File: src/rtl/fetch_decode_if.sv
// Handshake and register-file control bundle for fetch_decode.
// master = the sequencer (fetch_decode), slave = instruction memory / datapath side.
interface fetch_decode_if #(
  parameter int unsigned W   = 8,
  parameter int unsigned A   = 2,
  parameter int unsigned PCW = 10,
  parameter int unsigned IW  = 9
);
  logic           Start;
  logic           InstrReq;
  logic [PCW-1:0] PC;
  logic [IW-1:0]  InstrIn;
  logic           InstrValid;
  logic [W-1:0]   JumpReg;
  logic           BranchTaken;
  logic [A-1:0]   RaddrA;
  logic [A-1:0]   RaddrB;
  logic [A-1:0]   Waddr;
  logic           WriteEn;
  logic           Jump;
  logic           SetInst;
  logic           LUT2x;
  logic [W-1:0]   Imm;
  logic [3:0]     LutIdx;
  logic           Done;
  logic [15:0]    InstrCount;

  modport master (
    input  Start, InstrIn, InstrValid, JumpReg, BranchTaken,
    output InstrReq, PC, RaddrA, RaddrB, Waddr, WriteEn, Jump, SetInst, LUT2x,
           Imm, LutIdx, Done, InstrCount
  );

  modport slave (
    output Start, InstrIn, InstrValid, JumpReg, BranchTaken,
    input  InstrReq, PC, RaddrA, RaddrB, Waddr, WriteEn, Jump, SetInst, LUT2x,
           Imm, LutIdx, Done, InstrCount
  );
endinterface

File: src/rtl/fetch_decode.sv
// Multi-cycle fetch/decode sequencer: IDLE -> FETCH -> DECODE -> EXEC -> (FETCH | HALT).
// Optional retired-instruction counter enabled by macro FETCH_INSTR_COUNT_EN.
module fetch_decode #(
  parameter int unsigned W   = 8,
  parameter int unsigned A   = 2,
  parameter int unsigned PCW = 10,
  parameter int unsigned IW  = 9
) (
  input  logic            Clk,
  input  logic            Reset,
  fetch_decode_if.master  bus
);

  typedef enum logic [2:0] {
    StIdle,
    StFetch,
    StDecode,
    StExec,
    StHalt
  } state_e;

  localparam logic [2:0] OpAlu  = 3'd0;
  localparam logic [2:0] OpSet  = 3'd1;
  localparam logic [2:0] OpLut  = 3'd2;
  localparam logic [2:0] OpJmp  = 3'd3;
  localparam logic [2:0] OpHalt = 3'd7;

  state_e         r_state;
  state_e         w_state_next;
  logic [PCW-1:0] r_pc;
  logic [PCW-1:0] w_pc_next;
  logic [IW-1:0]  r_instr;
  logic [IW-1:0]  w_instr_next;
  logic [2:0]     w_opcode;
  logic           w_start_accept;
  logic           w_exec;

  assign w_opcode = r_instr[8:6];

  always_ff @(posedge Clk or negedge Reset) begin
    if (!Reset) begin
      r_state <= StIdle;
      r_pc    <= '0;
      r_instr <= '0;
    end else begin
      r_state <= w_state_next;
      r_pc    <= w_pc_next;
      r_instr <= w_instr_next;
    end
  end

  always_comb begin
    w_state_next   = r_state;
    w_pc_next      = r_pc;
    w_instr_next   = r_instr;
    w_start_accept = 1'b0;
    w_exec         = 1'b0;
    unique case (r_state)
      StIdle, StHalt: begin
        if (bus.Start) begin
          w_start_accept = 1'b1;
          w_state_next   = StFetch;
          w_pc_next      = '0;
        end
      end
      StFetch: begin
        if (bus.InstrValid) begin
          w_instr_next = bus.InstrIn;
          w_state_next = StDecode;
        end
      end
      StDecode: begin
        w_state_next = StExec;
      end
      StExec: begin
        w_exec = 1'b1;
        // Only a taken JMP redirects; every other opcode (HALT included) steps PC, wrapping.
        if (w_opcode == OpJmp && bus.BranchTaken) begin
          w_pc_next = PCW'(bus.JumpReg);
        end else begin
          w_pc_next = r_pc + PCW'(1);
        end
        w_state_next = (w_opcode == OpHalt) ? StHalt : StFetch;
      end
      default: begin
        w_state_next = StIdle;
      end
    endcase
  end

  always_comb begin
    bus.InstrReq = (r_state == StFetch);
    bus.PC       = r_pc;
    bus.Done     = (r_state == StHalt);
    bus.RaddrA   = '0;
    bus.RaddrB   = '0;
    bus.Waddr    = '0;
    bus.Imm      = '0;
    bus.LutIdx   = '0;
    bus.WriteEn  = 1'b0;
    bus.Jump     = 1'b0;
    bus.SetInst  = 1'b0;
    bus.LUT2x    = 1'b0;
    if (r_state == StDecode || r_state == StExec) begin
      bus.RaddrA = A'(r_instr[5:4]);
      bus.RaddrB = A'(r_instr[3:2]);
      bus.Waddr  = A'(r_instr[5:4]);
      bus.Imm    = W'(r_instr[5:0]);
      bus.LutIdx = r_instr[3:0];
    end
    if (r_state == StExec) begin
      case (w_opcode)
        OpAlu: bus.WriteEn = 1'b1;
        OpSet: begin
          bus.SetInst = 1'b1;
          bus.WriteEn = 1'b1;
        end
        OpLut:   bus.LUT2x = 1'b1;
        OpJmp:   bus.Jump  = 1'b1;
        default: ;
      endcase
    end
  end

`ifdef FETCH_INSTR_COUNT_EN
  logic [15:0] r_instr_count;

  always_ff @(posedge Clk or negedge Reset) begin
    if (!Reset) begin
      r_instr_count <= '0;
    end else if (w_start_accept) begin
      r_instr_count <= '0;
    end else if (w_exec) begin
      r_instr_count <= r_instr_count + 16'd1;
    end
  end

  assign bus.InstrCount = r_instr_count;
`else
  logic w_unused_cnt;
  assign w_unused_cnt   = w_start_accept ^ w_exec;
  assign bus.InstrCount = '0;
`endif

endmodule

File: src/flat_wrapper.sv
// flat-port wrapper written by rule: the top's interface ports become plain ports
module fetch_decode_flat 
#(
  parameter int unsigned W   = 8,
  parameter int unsigned A   = 2,
  parameter int unsigned PCW = 10,
  parameter int unsigned IW  = 9
)
  (Clk, Reset, bus_Start, bus_InstrIn, bus_InstrValid, bus_JumpReg, bus_BranchTaken, bus_InstrReq, bus_PC, bus_RaddrA, bus_RaddrB, bus_Waddr, bus_WriteEn, bus_Jump, bus_SetInst, bus_LUT2x, bus_Imm, bus_LutIdx, bus_Done, bus_InstrCount);
  fetch_decode_if #(.W(W), .A(A), .PCW(PCW), .IW(IW)) bus_i ();
  input  logic Clk;
  input  logic Reset;
  input wire logic [$bits(bus_i.Start)-1:0] bus_Start;
  input wire logic [$bits(bus_i.InstrIn)-1:0] bus_InstrIn;
  input wire logic [$bits(bus_i.InstrValid)-1:0] bus_InstrValid;
  input wire logic [$bits(bus_i.JumpReg)-1:0] bus_JumpReg;
  input wire logic [$bits(bus_i.BranchTaken)-1:0] bus_BranchTaken;
  output wire logic [$bits(bus_i.InstrReq)-1:0] bus_InstrReq;
  output wire logic [$bits(bus_i.PC)-1:0] bus_PC;
  output wire logic [$bits(bus_i.RaddrA)-1:0] bus_RaddrA;
  output wire logic [$bits(bus_i.RaddrB)-1:0] bus_RaddrB;
  output wire logic [$bits(bus_i.Waddr)-1:0] bus_Waddr;
  output wire logic [$bits(bus_i.WriteEn)-1:0] bus_WriteEn;
  output wire logic [$bits(bus_i.Jump)-1:0] bus_Jump;
  output wire logic [$bits(bus_i.SetInst)-1:0] bus_SetInst;
  output wire logic [$bits(bus_i.LUT2x)-1:0] bus_LUT2x;
  output wire logic [$bits(bus_i.Imm)-1:0] bus_Imm;
  output wire logic [$bits(bus_i.LutIdx)-1:0] bus_LutIdx;
  output wire logic [$bits(bus_i.Done)-1:0] bus_Done;
  output wire logic [$bits(bus_i.InstrCount)-1:0] bus_InstrCount;
  assign bus_i.Start = bus_Start;
  assign bus_i.InstrIn = bus_InstrIn;
  assign bus_i.InstrValid = bus_InstrValid;
  assign bus_i.JumpReg = bus_JumpReg;
  assign bus_i.BranchTaken = bus_BranchTaken;
  assign bus_InstrReq = bus_i.InstrReq;
  assign bus_PC = bus_i.PC;
  assign bus_RaddrA = bus_i.RaddrA;
  assign bus_RaddrB = bus_i.RaddrB;
  assign bus_Waddr = bus_i.Waddr;
  assign bus_WriteEn = bus_i.WriteEn;
  assign bus_Jump = bus_i.Jump;
  assign bus_SetInst = bus_i.SetInst;
  assign bus_LUT2x = bus_i.LUT2x;
  assign bus_Imm = bus_i.Imm;
  assign bus_LutIdx = bus_i.LutIdx;
  assign bus_Done = bus_i.Done;
  assign bus_InstrCount = bus_i.InstrCount;
  fetch_decode #(.W(W), .A(A), .PCW(PCW), .IW(IW)) u_core (.Clk(Clk), .Reset(Reset), .bus(bus_i));
endmodule
File: config.mk
export PLATFORM = ihp-sg13g2
export DESIGN_NAME = fetch_decode_flat
export DESIGN_NICKNAME = d
export VERILOG_FILES = /design/src/rtl/fetch_decode_if.sv /design/src/rtl/fetch_decode.sv /design/src/flat_wrapper.sv
export SDC_FILE = /design/constraint.sdc
export NUM_CORES = 1
export LEC_CHECK = 0
export ABC_AREA = 1
export BUFFER_PORTS_ARGS = -buffer_cell sg13g2_buf_2
export CAP_MARGIN = 20
export CORE_ASPECT_RATIO = 0.9
export CORE_MARGIN = 22
export CORE_UTILIZATION = 49
export CTS_CLUSTER_SIZE = 8
export DETAILED_ROUTE_END_ITERATION = 10
export PLACE_DENSITY = 0.84
export SLEW_MARGIN = 30
export SYNTH_ARGS = -nofsm -noshare
export SYNTH_HDL_FRONTEND = slang
export SYNTH_SLANG_ARGS = --single-unit
File: constraint.sdc
create_clock -name Clk -period 2.1 [get_ports Clk]
set_input_delay 0.21 -clock Clk [delete_from_list [all_inputs] [get_ports Clk]]
set_output_delay 0.21 -clock Clk [all_outputs]
set_load 0.01 [all_outputs]
### Word level (Yosys, flattened, before mapping)

Cells that the tools add are included.

| cells by class | value |
|---|---|
| $add $sub $neg | 1 |
| equal/unequal tests | 10 |
| muxes and demuxes | 19 |
| reduce and logical (&&, ||, !) cells | 10 |

Operators by type and width:

| operator | count |
|---|---|
| $mux 10 | 2 |
| $pmux 10 s2 | 1 |
| $eq 3x2->1 const B | 4 |
| $pmux 3 s4 | 1 |
| $add 10x1->10 const B | 1 |
| $mux 3 | 3 |
| $mux 1 | 8 |
| $eq 3x1->1 const B | 2 |
| $eq 3x3->1 const B | 2 |
| $logic_not 3->1 | 2 |
| $mux 6 | 1 |
| $reduce_and 2->1 | 3 |
| $mux 2 | 2 |
| $mux 4 | 1 |
| $ne 2x2->1 const B | 2 |
| $reduce_or 2->1 | 2 |
| $reduce_bool 2->1 | 1 |
| $logic_and 1x1->1 | 1 |
| $logic_or 1x1->1 | 1 |

| storage, ports and cells | value |
|---|---|
| flip-flop bits (word level) | 22 |
| input port bits | 22 |
| output and inout port bits | 50 |
| word-level logic and storage cells | 43 |

### Logic depth before layout (Yosys ltp)

Gate-level depths: netlist of run 1.

| logic depth | value |
|---|---|
| depth after elaboration | 4 |
| gate-level depth with buffers | 8 |
| mapped depth without buffers | 8 |

### Worst setup path after synthesis of run 1

OpenSTA, ideal clock, no wires.

| timing | value |
|---|---|
| kind | flip-flop to output port |
| start point | register u_core.r_state[1] |
| end point | output port bus_SetInst |
| data arrival time | 0.887 ns |
| required time | 1.890 ns |
| path slack | 1.003 ns |
| stages on the path, launching flop included | 8 |
| path buffers | 0 |
| cell sequence | dfrbpq_1 inv_1 nor2_2 inv_2 nor2_2 inv_2 nor3_1 and2_1 |

| between the ends | value |
|---|---|
| word-level cells in the longest chain between the ends | 2 |

Ends and longest elaborated chain:

| what | RTL line | text |
|---|---|---|
| from (decl) | fetch_decode.sv:28 | `state_e r_state;` |
| from (signal assigned) | fetch_decode.sv:42 | `r_state <= StIdle;` |
| from (signal assigned) | fetch_decode.sv:46 | `r_state <= w_state_next;` |
| $eq 3x2->1 | fetch_decode.sv:111 | `if (r_state == StExec) begin` |
| $mux 1 | fetch_decode.sv:111 |  |
| to (decl) | flat_wrapper.sv:25 | `output wire logic [$bits(bus_i.SetInst)-1:0] bus_SetInst;` |

Every way passes these cells.

### Worst setup path in the final report of run 1

Ends and elaborated chain as after synthesis.

==> results.sh, run 1 <==
export IMPL_antenna_cells=0
export IMPL_yosysWarningCount=1
export IMPL_slew_headroom=0.8851
export IMPL_placed_cells=209
export IMPL_viasPerCell=5.255
export IMPL_cts_root_buf="buf_4"
export IMPL_cts_tree="built"
export IMPL_drt_wl_total_mm=5.177
export IMPL_nWellTaps=0
export IMPL_io_pins=72
export IMPL_ant_nets=0
export IMPL_grtUsageTotal=0.05691
export IMPL_hpwlAfterDp_mm=4.403
export IMPL_netlist_area_leader_share=0.4630
export IMPL_clock_latency_ps=190
export IMPL_postCtsSetupBuffers=0
export IMPL_ys_types=22
export IMPL_die_w_um=116.7
export IMPL_post_route_period_util=0.7367
export IMPL_startpoint="u_core.r_state[1]"
export IMPL_cts_inserted_buffers=5
export IMPL_die_area_um2=12760
export IMPL_grt_overflow=0
export IMPL_io_buffers=53
export IMPL_synth_compound_area_frac=0.1387
export IMPL_synth_xor_area_share=0.01247
export IMPL_ff_latch_area_um2=1078
export IMPL_final_fill_count=265
export IMPL_setup_viol=0
export IMPL_die_y_um=109.4
export IMPL_final_max_slew_violation_count=0
export IMPL_ir_drop_uv=5165
export IMPL_worst_slew_pin_transition_ps=288.1
export IMPL_worst_setup_path_type="reg2out"
export IMPL_cp_max_fo=8
export IMPL_initial_core_util=0.4998
export IMPL_min_from="bus_InstrIn[8]"
export IMPL_grt_max_degree=9
export IMPL_yosysMostFrequentCell="buf_1"
export IMPL_worst_r2r_startpoint="u_core.r_state[1]"
export IMPL_ys_seq_area_frac=0.4630
export IMPL_synth_comb_area_leader="simple AND/OR/NAND/NOR gates"
export IMPL_cts_resized_gates=0
export IMPL_min_path_cells=3
export IMPL_min_path_type="in2reg"
export IMPL_hold_violations=0
export IMPL_drt_pass1_iterations=4
export IMPL_layout_drive_gt1_share=0.3148
export IMPL_cts_sinks=22
export IMPL_drv_fanout=0
export IMPL_ys_top_cells_by_count="30 x buf_1, 22 x dfrbpq_1, 16 x o21ai_1, 15 x inv_1, 13 x a21oi_1"
export IMPL_yosys_register_bits=22
export IMPL_first_iter_violations=63
export IMPL_end_kind="output port"
export IMPL_core_area_um2=4658
export IMPL_synth_ff_type="dfrbpq_1"
export IMPL_yosys_top_cells_area="dfrbpq_1 46%, buf_1 9.4%, o21ai_1 6.2%"
export IMPL_grt_pass1_wl_mm=7.718
export IMPL_post_route_min_period_ps=1547
export IMPL_powerDensity_nw_per_um2=600.6
export IMPL_fin_worst_skew_ps=4.945
export IMPL_finalSetupTns_ps=0
export IMPL_worstSetupStartpointType="register"
export IMPL_grt_antenna_before_repair=0
export IMPL_multi_input_area_um2=905.4
export IMPL_drc=0
export IMPL_worstPathArrival_ps=1340
export IMPL_status="finished, final reports clean"
export IMPL_h_tree_depth=2
export IMPL_synth_largest_area_cell="dfrbpq_1"
export IMPL_drv_cap=0
export IMPL_path_clk_slew_ps=40
export IMPL_clock_path_buffers=2
export IMPL_rows=17
export IMPL_cts_hold_buf=0
export IMPL_synth_area_um2=2328
export IMPL_avgSynthCellArea_um2=14.19
export IMPL_fin_cells=216
export IMPL_synth_mux_area_frac=0.05456
export IMPL_rsz0062_at_grt="false"
export IMPL_grt_pass1_vias=1127
export IMPL_synth_cells=164
export IMPL_leakage_nw=128.3
export IMPL_rr_worst_depth=8
export IMPL_required_ps=1890
export IMPL_vias=1135
export IMPL_max_freq_mhz=646.4
export IMPL_gp_congestion=0.5100
export IMPL_wire_per_inst_um=23.97
export IMPL_synthToLayoutAreaGrowth_pct=21.67
export IMPL_synth_simple_area_share=0.1832
export IMPL_layout_nets=238
[layout make-up]
type                    instances  area share
flip-flops and latches         22      0.3805
multi-input cells              91      0.3197
repair buffers                 59      0.1851
tie cells                      18     0.04612
inverters                      19     0.03908
clock buffers                   5     0.02562
clock inverters                 2    0.003844
[worst max-delay path, cell delays in order (launching register included)]
cell      delay [ps]
dfrbpq_1         210
inv_1             50
nor2_2            80
inv_2             80
nor2_2            70
buf_1            170
inv_2             90
nor3_1           170
and2_1           130
buf_2             80
[state kept, by name (all words and copies together), names as in the netlist]
signal,count
u_core.r_instr,9
u_core.bus.PC,10
u_core.r_state,3
[stage by stage]
step	total power [mW]	setup WS (ps)	cell area, um^2	hold WS [ps]	util
detailed placement	1.530	781.9	2749	310.0	0.5902
CTS	1.712	563.0	2832	185.4	0.6081
global route	1.803	431.2	2832	179.6	0.6081
finish	1.701	552.9	2832	190.7	0.6081
global placement	1.511	862.7	2749	307.5	0.5902
floorplan	1.302	1003	2451	287.8	-
[final timing paths]
path                                endpoint  slack (ps)
min in group asynchronous   u_core.bus.PC[5]         270
max reg2reg                 u_core.bus.PC[3]         820
max                              bus_SetInst         550
min                        u_core.r_instr[8]         190
max in group asynchronous   u_core.bus.PC[0]        1530
min reg2reg                u_core.r_instr[5]         320
[cells by family (layout without fill, tap and decap cells)]
kind of cell / Yosys count / after routing
AOI/OAI and AO/OA: 34 / 34
xor gates and xnor gates: 2 / 2
buffers and inverters: 50 / 85
DFF: 22 / 22
muxes: 7 / 7
other: 1 / 18
and+or+nand+nor: 48 / 48
[layer usage]
layer	vias up	GRT usage	wire length, um
Metal1	609	-	-
Metal2	500	0.1608	3113
Metal3	26	0.07737	1945
Metal4	0	0.0007443	118
Metal5	-	0	0
[power breakdown]
group	switching [mW]	internal, mW
Combinational	0.347	0.284
Sequential	0.0830	0.806
Clock	0.0899	0.0905
[cells in the final DEF, fill, tap and decap left out]
cell type	count
tielo	18
buf_1	6
o21ai_1	16
buf_2	53
buf_4	5
nand2b_1	3
nor2_1	9
xnor2_1	2
a21oi_1	13
nor3_1	5
a21o_1	3
dfrbpq_1	22
nand2_1	8
nor3_2	2
and2_1	2
inv_2	4
inv_1	17
nor2b_1	7
nand3_1	8
a22oi_1	2
nand2_2	2
nor2_2	2
mux2_1	7
Note: power is estimated with default switching activity, not from simulation.
==> run 2: changes to the inputs <==
--- a/config.mk
+++ b/config.mk
@@ -10,10 +10,10 @@
 export CAP_MARGIN = 20
 export CORE_ASPECT_RATIO = 0.9
 export CORE_MARGIN = 22
-export CORE_UTILIZATION = 49
+export CORE_UTILIZATION = 47
 export CTS_CLUSTER_SIZE = 8
 export DETAILED_ROUTE_END_ITERATION = 10
-export PLACE_DENSITY = 0.84
+export PLACE_DENSITY = 0.81
 export SLEW_MARGIN = 30
 export SYNTH_ARGS = -nofsm -noshare
 export SYNTH_HDL_FRONTEND = slang
==> constraint.sdc (replaced) <==
create_clock -name Clk -period 1.54 [get_ports Clk]
set_input_delay 0.154 -clock Clk [delete_from_list [all_inputs] [get_ports Clk]]
set_output_delay 0.154 -clock Clk [all_outputs]
set_load 0.01 [all_outputs]
==> run 2 against run 1 <==
Register-to-register slack got worse by 500 ps; cell count rose by 0.46%; power rose by 37%; clock-buffer cell count did not move; highest routed layer unchanged; critical path type unchanged; sequential power rose by 36%; non-clock buffer count rose by 1; hold slack got worse by 50 ps; sequential cell count did not move; die area rose by 2.6%.
==> results.sh, run 2 (synthesis gave the netlist of run 1 again) <==
export IMPL_status="finished, final reports clean"
export IMPL_rsz0062_at_grt="false"
export IMPL_drc=0
export IMPL_post_route_min_period_ps=1303
export IMPL_layout_drive_gt1_share=0.3134
export IMPL_path_clk_slew_ps=40
export IMPL_clock_path_buffers=2
export IMPL_worstSetupStartpointType="register"
export IMPL_io_buffers=53
export IMPL_worstPathArrival_ps=1150
export IMPL_switching_share=0.3064
export IMPL_ant_nets=0
export IMPL_cts_inserted_buffers=5
export IMPL_rr_worst_depth=6
export IMPL_hold_violations=0
export IMPL_gp_congestion=0.5396
export IMPL_min_path_cells=3
export IMPL_powerDensity_nw_per_um2=820.0
export IMPL_die_area_um2=13090
export IMPL_drv_fanout=0
export IMPL_synthToLayoutAreaGrowth_pct=21.98
export IMPL_io_pins=72
export IMPL_finalSetupTns_ps=0
export IMPL_vias=1092
export IMPL_required_ps=1390
export IMPL_pwr_share_seq=0.521
export IMPL_min_to="u_core.r_instr[6]"
export IMPL_worst_slew_pin_transition_ps=298.9
export IMPL_clock_latency_ps=190
export IMPL_grt_pass1_wl_mm=7.552
export IMPL_ff_latch_area_um2=1078
export IMPL_initial_core_util=0.4901
export IMPL_max_freq_mhz=767.6
export IMPL_largest_reg_flops=10
export IMPL_end_kind="output port"
export IMPL_cts_root_buf="buf_4"
export IMPL_min_from="bus_InstrIn[6]"
export IMPL_cts_hold_buf=0
export IMPL_core_area_um2=4750
export IMPL_first_iter_violations=43
export IMPL_cts_resized_gates=0
export IMPL_r2r_end="u_core.r_instr[8]"
export IMPL_cts_sinks=22
export IMPL_timing_reg2reg_setup_slack_ps=320
export IMPL_leakage_nw=136.0
export IMPL_antenna_cells=0
export IMPL_drt_wl_total_mm=5.143
export IMPL_die_w_um=118.2
export IMPL_rows=17
export IMPL_setup_viol=0
export IMPL_ir_drop_uv=25200
export IMPL_postCtsSetupBuffers=0
export IMPL_worst_setup_path_type="reg2out"
export IMPL_post_route_period_util=0.8460
export IMPL_drv_cap=0
export IMPL_worst_r2r_startpoint="u_core.r_state[0]"
export IMPL_final_max_slew_violation_count=0
export IMPL_p_int_mw=1.615
export IMPL_cp_max_fo=7
export IMPL_die_y_um=110.8
export IMPL_fin_worst_skew_ps=4.663
export IMPL_nWellTaps=0
export IMPL_slew_headroom=0.8808
export IMPL_layout_common_cells="53 x buf_2, 22 x dfrbpq_1, 18 x tielo, 17 x inv_1, 16 x o21ai_1"
export IMPL_fin_hold_ws_ps=140.3
export IMPL_cts_tree="built"
export IMPL_p_comb_frac=0.372
export IMPL_h_tree_depth=2
export IMPL_grt_antenna_before_repair=0
export IMPL_clkPwrFrac=0.107
export IMPL_multi_input_area_um2=905.4
export IMPL_hpwlAfterDp_mm=4.254
export IMPL_layout_commonest_cell="buf_2"
export IMPL_drt_pass1_iterations=4
export IMPL_viasPerCell=5.032
export IMPL_power_switching_uw=713.4
export IMPL_grt_max_degree=9
export IMPL_grt_pass1_vias=1124
export IMPL_grtUsageTotal=0.05483
export IMPL_grt_overflow=0
export IMPL_layout_nets=239
export IMPL_min_path_type="in2reg"
export IMPL_final_fill_count=256
export IMPL_wire_per_inst_um=23.70
==> run 2: cell count changes in the layout (fill, tap and decap cells not counted), sizes merged <==
cell / previous run / this run
buf: 64 / 65
==> run 2: routing by layer <==
layer,GRT usage,vias to the layer above,wire (um),part of all wire
Metal5,0,-,0,0
Metal4,0,0,88,0.017
Metal3,0.07806,22,2044,0.40
Metal2,0.1505,456,3010,0.59
Metal1,-,614,-,-
==> run 2: worst max path at each step <==
| stage | to | slack [ps] | start | cells after the start |
|---|---|---|---|---|
| final | bus_SetInst | 240 | u_core.r_state[1] | 8 |
| after global routing | bus_SetInst | 130 | u_core.r_state[1] | 8 |
| after detailed placement | u_core.r_instr[8] | 340 | u_core.r_state[0] | 6 |
| after global placement | u_core.r_instr[8] | 370 | u_core.r_state[0] | 6 |
| after floorplan | u_core.bus.PC[9] | 490 | u_core.bus.PC[0] | 8 |
| after CTS | bus_SetInst | 220 | u_core.r_state[1] | 8 |
==> run 2: final cells by class <==
type / count / area share
Timing Repair Buffer: 60 / 0.1872
Clock inverter: 2 / 0.003834
Tie cell: 18 / 0.04601
Multi-Input combinational cell: 91 / 0.3188
Clock buffer: 5 / 0.02556
Sequential cell: 22 / 0.3796
Inverter: 19 / 0.03898
==> run 2: critical path, cell delays in order (launching register included) <==
cell      delay [ps]
dfrbpq_1         210
inv_1             50
nor2_2            80
inv_2             90
nor2_2           100
inv_2             90
nor3_1           130
and2_1           120
buf_2             90
==> run 2: through the flow <==
step           instance area, um^2    util  power, mW  worst slack [ps]  instances
2_1_floorplan                 2451       -      1.775             490.2        181
3_3_place_gp                  2756  0.5802      2.076             367.4        210
3_5_place_dp                  2756  0.5802      2.091             338.1        210
4_1_cts                       2840  0.5978      2.346             221.0        217
5_1_grt                       2840  0.5978      2.470             127.4        217
6_report                      2840  0.5978      2.328             237.2        217
==> run 2: power by group through the flow <==
| stage | Clock, mW | Combinational [mW] | Sequential [mW] |
|---|---|---|---|
| after detailed placement | 0 | 0.864 | 1.23 |
| final | 0.250 | 0.865 | 1.21 |
| after global routing | 0.278 | 0.956 | 1.24 |
| after global placement | 0 | 0.856 | 1.22 |
| after floorplan | 0 | 0.561 | 1.21 |
| after CTS | 0.257 | 0.874 | 1.22 |
==> run 3: changes to the inputs <==
==> constraint.sdc (replaced) <==
create_clock -name Clk -period 1.2 [get_ports Clk]
set_input_delay 0.12 -clock Clk [delete_from_list [all_inputs] [get_ports Clk]]
set_output_delay 0.12 -clock Clk [all_outputs]
set_load 0.01 [all_outputs]
==> run 3 against run 2 <==
Largest power group unchanged; clock skew barely moved; clock power rose by 27%; sequential power rose by 29%; power rose by 29%.
==> results.sh, run 3 (synthesis gave the netlist of run 1 again) <==
export IMPL_synthToLayoutAreaGrowth_pct=25.10
export IMPL_drt_pass1_iterations=4
export IMPL_hpwlAfterDp_mm=4.362
export IMPL_fin_util=0.6131
export IMPL_max_freq_mhz=879.0
export IMPL_p_comb_frac=0.377
export IMPL_first_iter_violations=39
export IMPL_grt_pass1_wl_mm=7.675
export IMPL_worstPathArrival_ps=1020
export IMPL_required_ps=1080
export IMPL_final_fill_count=267
export IMPL_io_pins=72
export IMPL_metal3_usage=0.08217
export IMPL_drv_fanout=0
export IMPL_p_int_mw=2.099
export IMPL_drc=0
export IMPL_grt_overflow=0
export IMPL_slew_headroom=0.9137
export IMPL_ff_latch_area_um2=1080
export IMPL_rows=17
export IMPL_cts_root_buf="buf_4"
export IMPL_metal4_usage=0
export IMPL_layout_drive_gt1_share=0.3318
export IMPL_wl_metal4_um=7
export IMPL_io_buffers=53
export IMPL_fin_cells=223
export IMPL_multi_input_area_um2=912.6
export IMPL_grtUsageTotal=0.05594
export IMPL_clock_latency_ps=190
export IMPL_grt_antenna_before_repair=0
export IMPL_layout_commonest_cell="buf_2"
export IMPL_post_route_min_period_ps=1138
export IMPL_cts_sinks=22
export IMPL_initial_core_util=0.4901
export IMPL_wire_per_inst_um=23.23
export IMPL_die_w_um=118.2
export IMPL_p_total_mw=3.015
export IMPL_power_switching_uw=915.2
export IMPL_top_usage_layer="Metal2"
export IMPL_cp_max_fo=7
export IMPL_end_kind="output port"
export IMPL_status="finished, final reports clean"
export IMPL_setup_viol=0
export IMPL_viasPerCell=4.897
export IMPL_leakage_nw=130.2
export IMPL_grt_max_degree=9
export IMPL_min_path_type="in2reg"
export IMPL_layout_nets=245
export IMPL_h_tree_depth=2
export IMPL_gp_congestion=0.5388
export IMPL_post_route_period_util=0.9481
export IMPL_antenna_cells=0
export IMPL_rsz0062_at_grt="true"
export IMPL_metal2_length_mm=3.120
export IMPL_largest_reg_flops=10
export IMPL_worstSetupStartpointType="register"
export IMPL_drt_wl_total_mm=5.180
export IMPL_placed_cells=214
export IMPL_switching_share=0.3036
export IMPL_powerDensity_nw_per_um2=1035
export IMPL_finalSetupTns_ps=0
export IMPL_grt_pass1_vias=1149
export IMPL_layout_common_cells="56 x buf_2, 21 x dfrbpq_1, 18 x tielo, 17 x inv_1, 16 x o21ai_1"
export IMPL_cts_hold_buf=0
export IMPL_die_y_um=110.8
export IMPL_drv_cap=0
export IMPL_ant_nets=0
export IMPL_pwr_share_seq=0.517
export IMPL_use_metal2=0.1501
export IMPL_worst_setup_path_type="reg2out"
export IMPL_cts_tree="built"
export IMPL_wl_metal3_mm=2.052
export IMPL_clkPwrFrac=0.105
export IMPL_path_clk_slew_ps=50
export IMPL_ir_drop_uv=5687
export IMPL_cts_inserted_buffers=5
export IMPL_clock_path_buffers=2
export IMPL_nWellTaps=0
export IMPL_die_area_um2=13090
export IMPL_hold_violations=0
export IMPL_final_max_slew_violation_count=0
export IMPL_core_area_um2=4750
export IMPL_fin_worst_skew_ps=5.162
export IMPL_worst_slew_pin_transition_ps=216.3
export IMPL_vias=1092
-- run 3: cell types whose count changed in the layout (fill, tap and decap cells not counted), moves of 2 or more --
cell,delta
buf_2,+3
inv_4,+2
inv_2,-2
buf_1,+2
-- run 3: worst paths after layout --
| check | start | to | slack [ps] | cells past startpoint |
|---|---|---|---|---|
| max reg2reg | u_core.bus.PC[0] | u_core.bus.PC[9] | 90 | 9 |
| max | u_core.r_state[1] | bus_SetInst | 60 | 8 |
| min reg2reg | u_core.r_instr[4] | u_core.r_instr[4] | 320 | 1 |
| min in group asynchronous | Reset | u_core.r_instr[2] | 170 | 1 |
| min | bus_InstrIn[8] | u_core.r_instr[8] | 110 | 3 |
| max in group asynchronous | Reset | u_core.bus.PC[4] | 740 | 2 |
-- run 3: per-layer routing --
layer	up-vias	share of wire
Metal1	626	-
Metal2	462	0.60
Metal3	4	0.40
Metal4	0	0.0014
Metal5	-	0
-- run 3: cell type report --
cell class	count	share of cell area
flip-flops and latches	22	0.3707
repair buffers	66	0.2019
clock inverters	2	0.003738
inverters	19	0.04050
multi-input cells	91	0.3134
clock buffers	5	0.02492
tie cells	18	0.04486
-- run 3: what timing repair did --
| item | CTS | global route |
|---|---|---|
| gates resized for setup | 1 | 4 |
| endpoints found under the setup margin | 1 | 10 |
| setup buffers | 1 | 1 |
| pin swaps | 1 | 3 |
-- run 3: stage by stage --
stage / setup slack (ps) / area, um^2 / hold WS [ps]
floorplan: 150.2 / 2451 / 217.0
global placement: 122.6 / 2789 / 299.4
detailed placement: 91.05 / 2789 / 301.5
CTS: 16.34 / 2887 / 105.4
global route: -45.68 / 2912 / 97.81
finish: 62.30 / 2912 / 107.9
-- run 3: power groups by stage --
stage	clock [mW]	sequential [mW]	combinational [mW]
after floorplan	0	1.56	0.721
after global routing	0.348	1.59	1.27
after global placement	0	1.57	1.11
after detailed placement	0	1.57	1.11
final	0.318	1.56	1.14
after CTS	0.325	1.56	1.13
-- run 3: worst max-delay path: stages, from the launching register on --
cell	delay [ps]
dfrbpq_2	200
inv_1	40
nor2_2	110
inv_4	70
nor2_2	80
inv_4	50
nor3_2	80
and2_1	100
buf_2	90
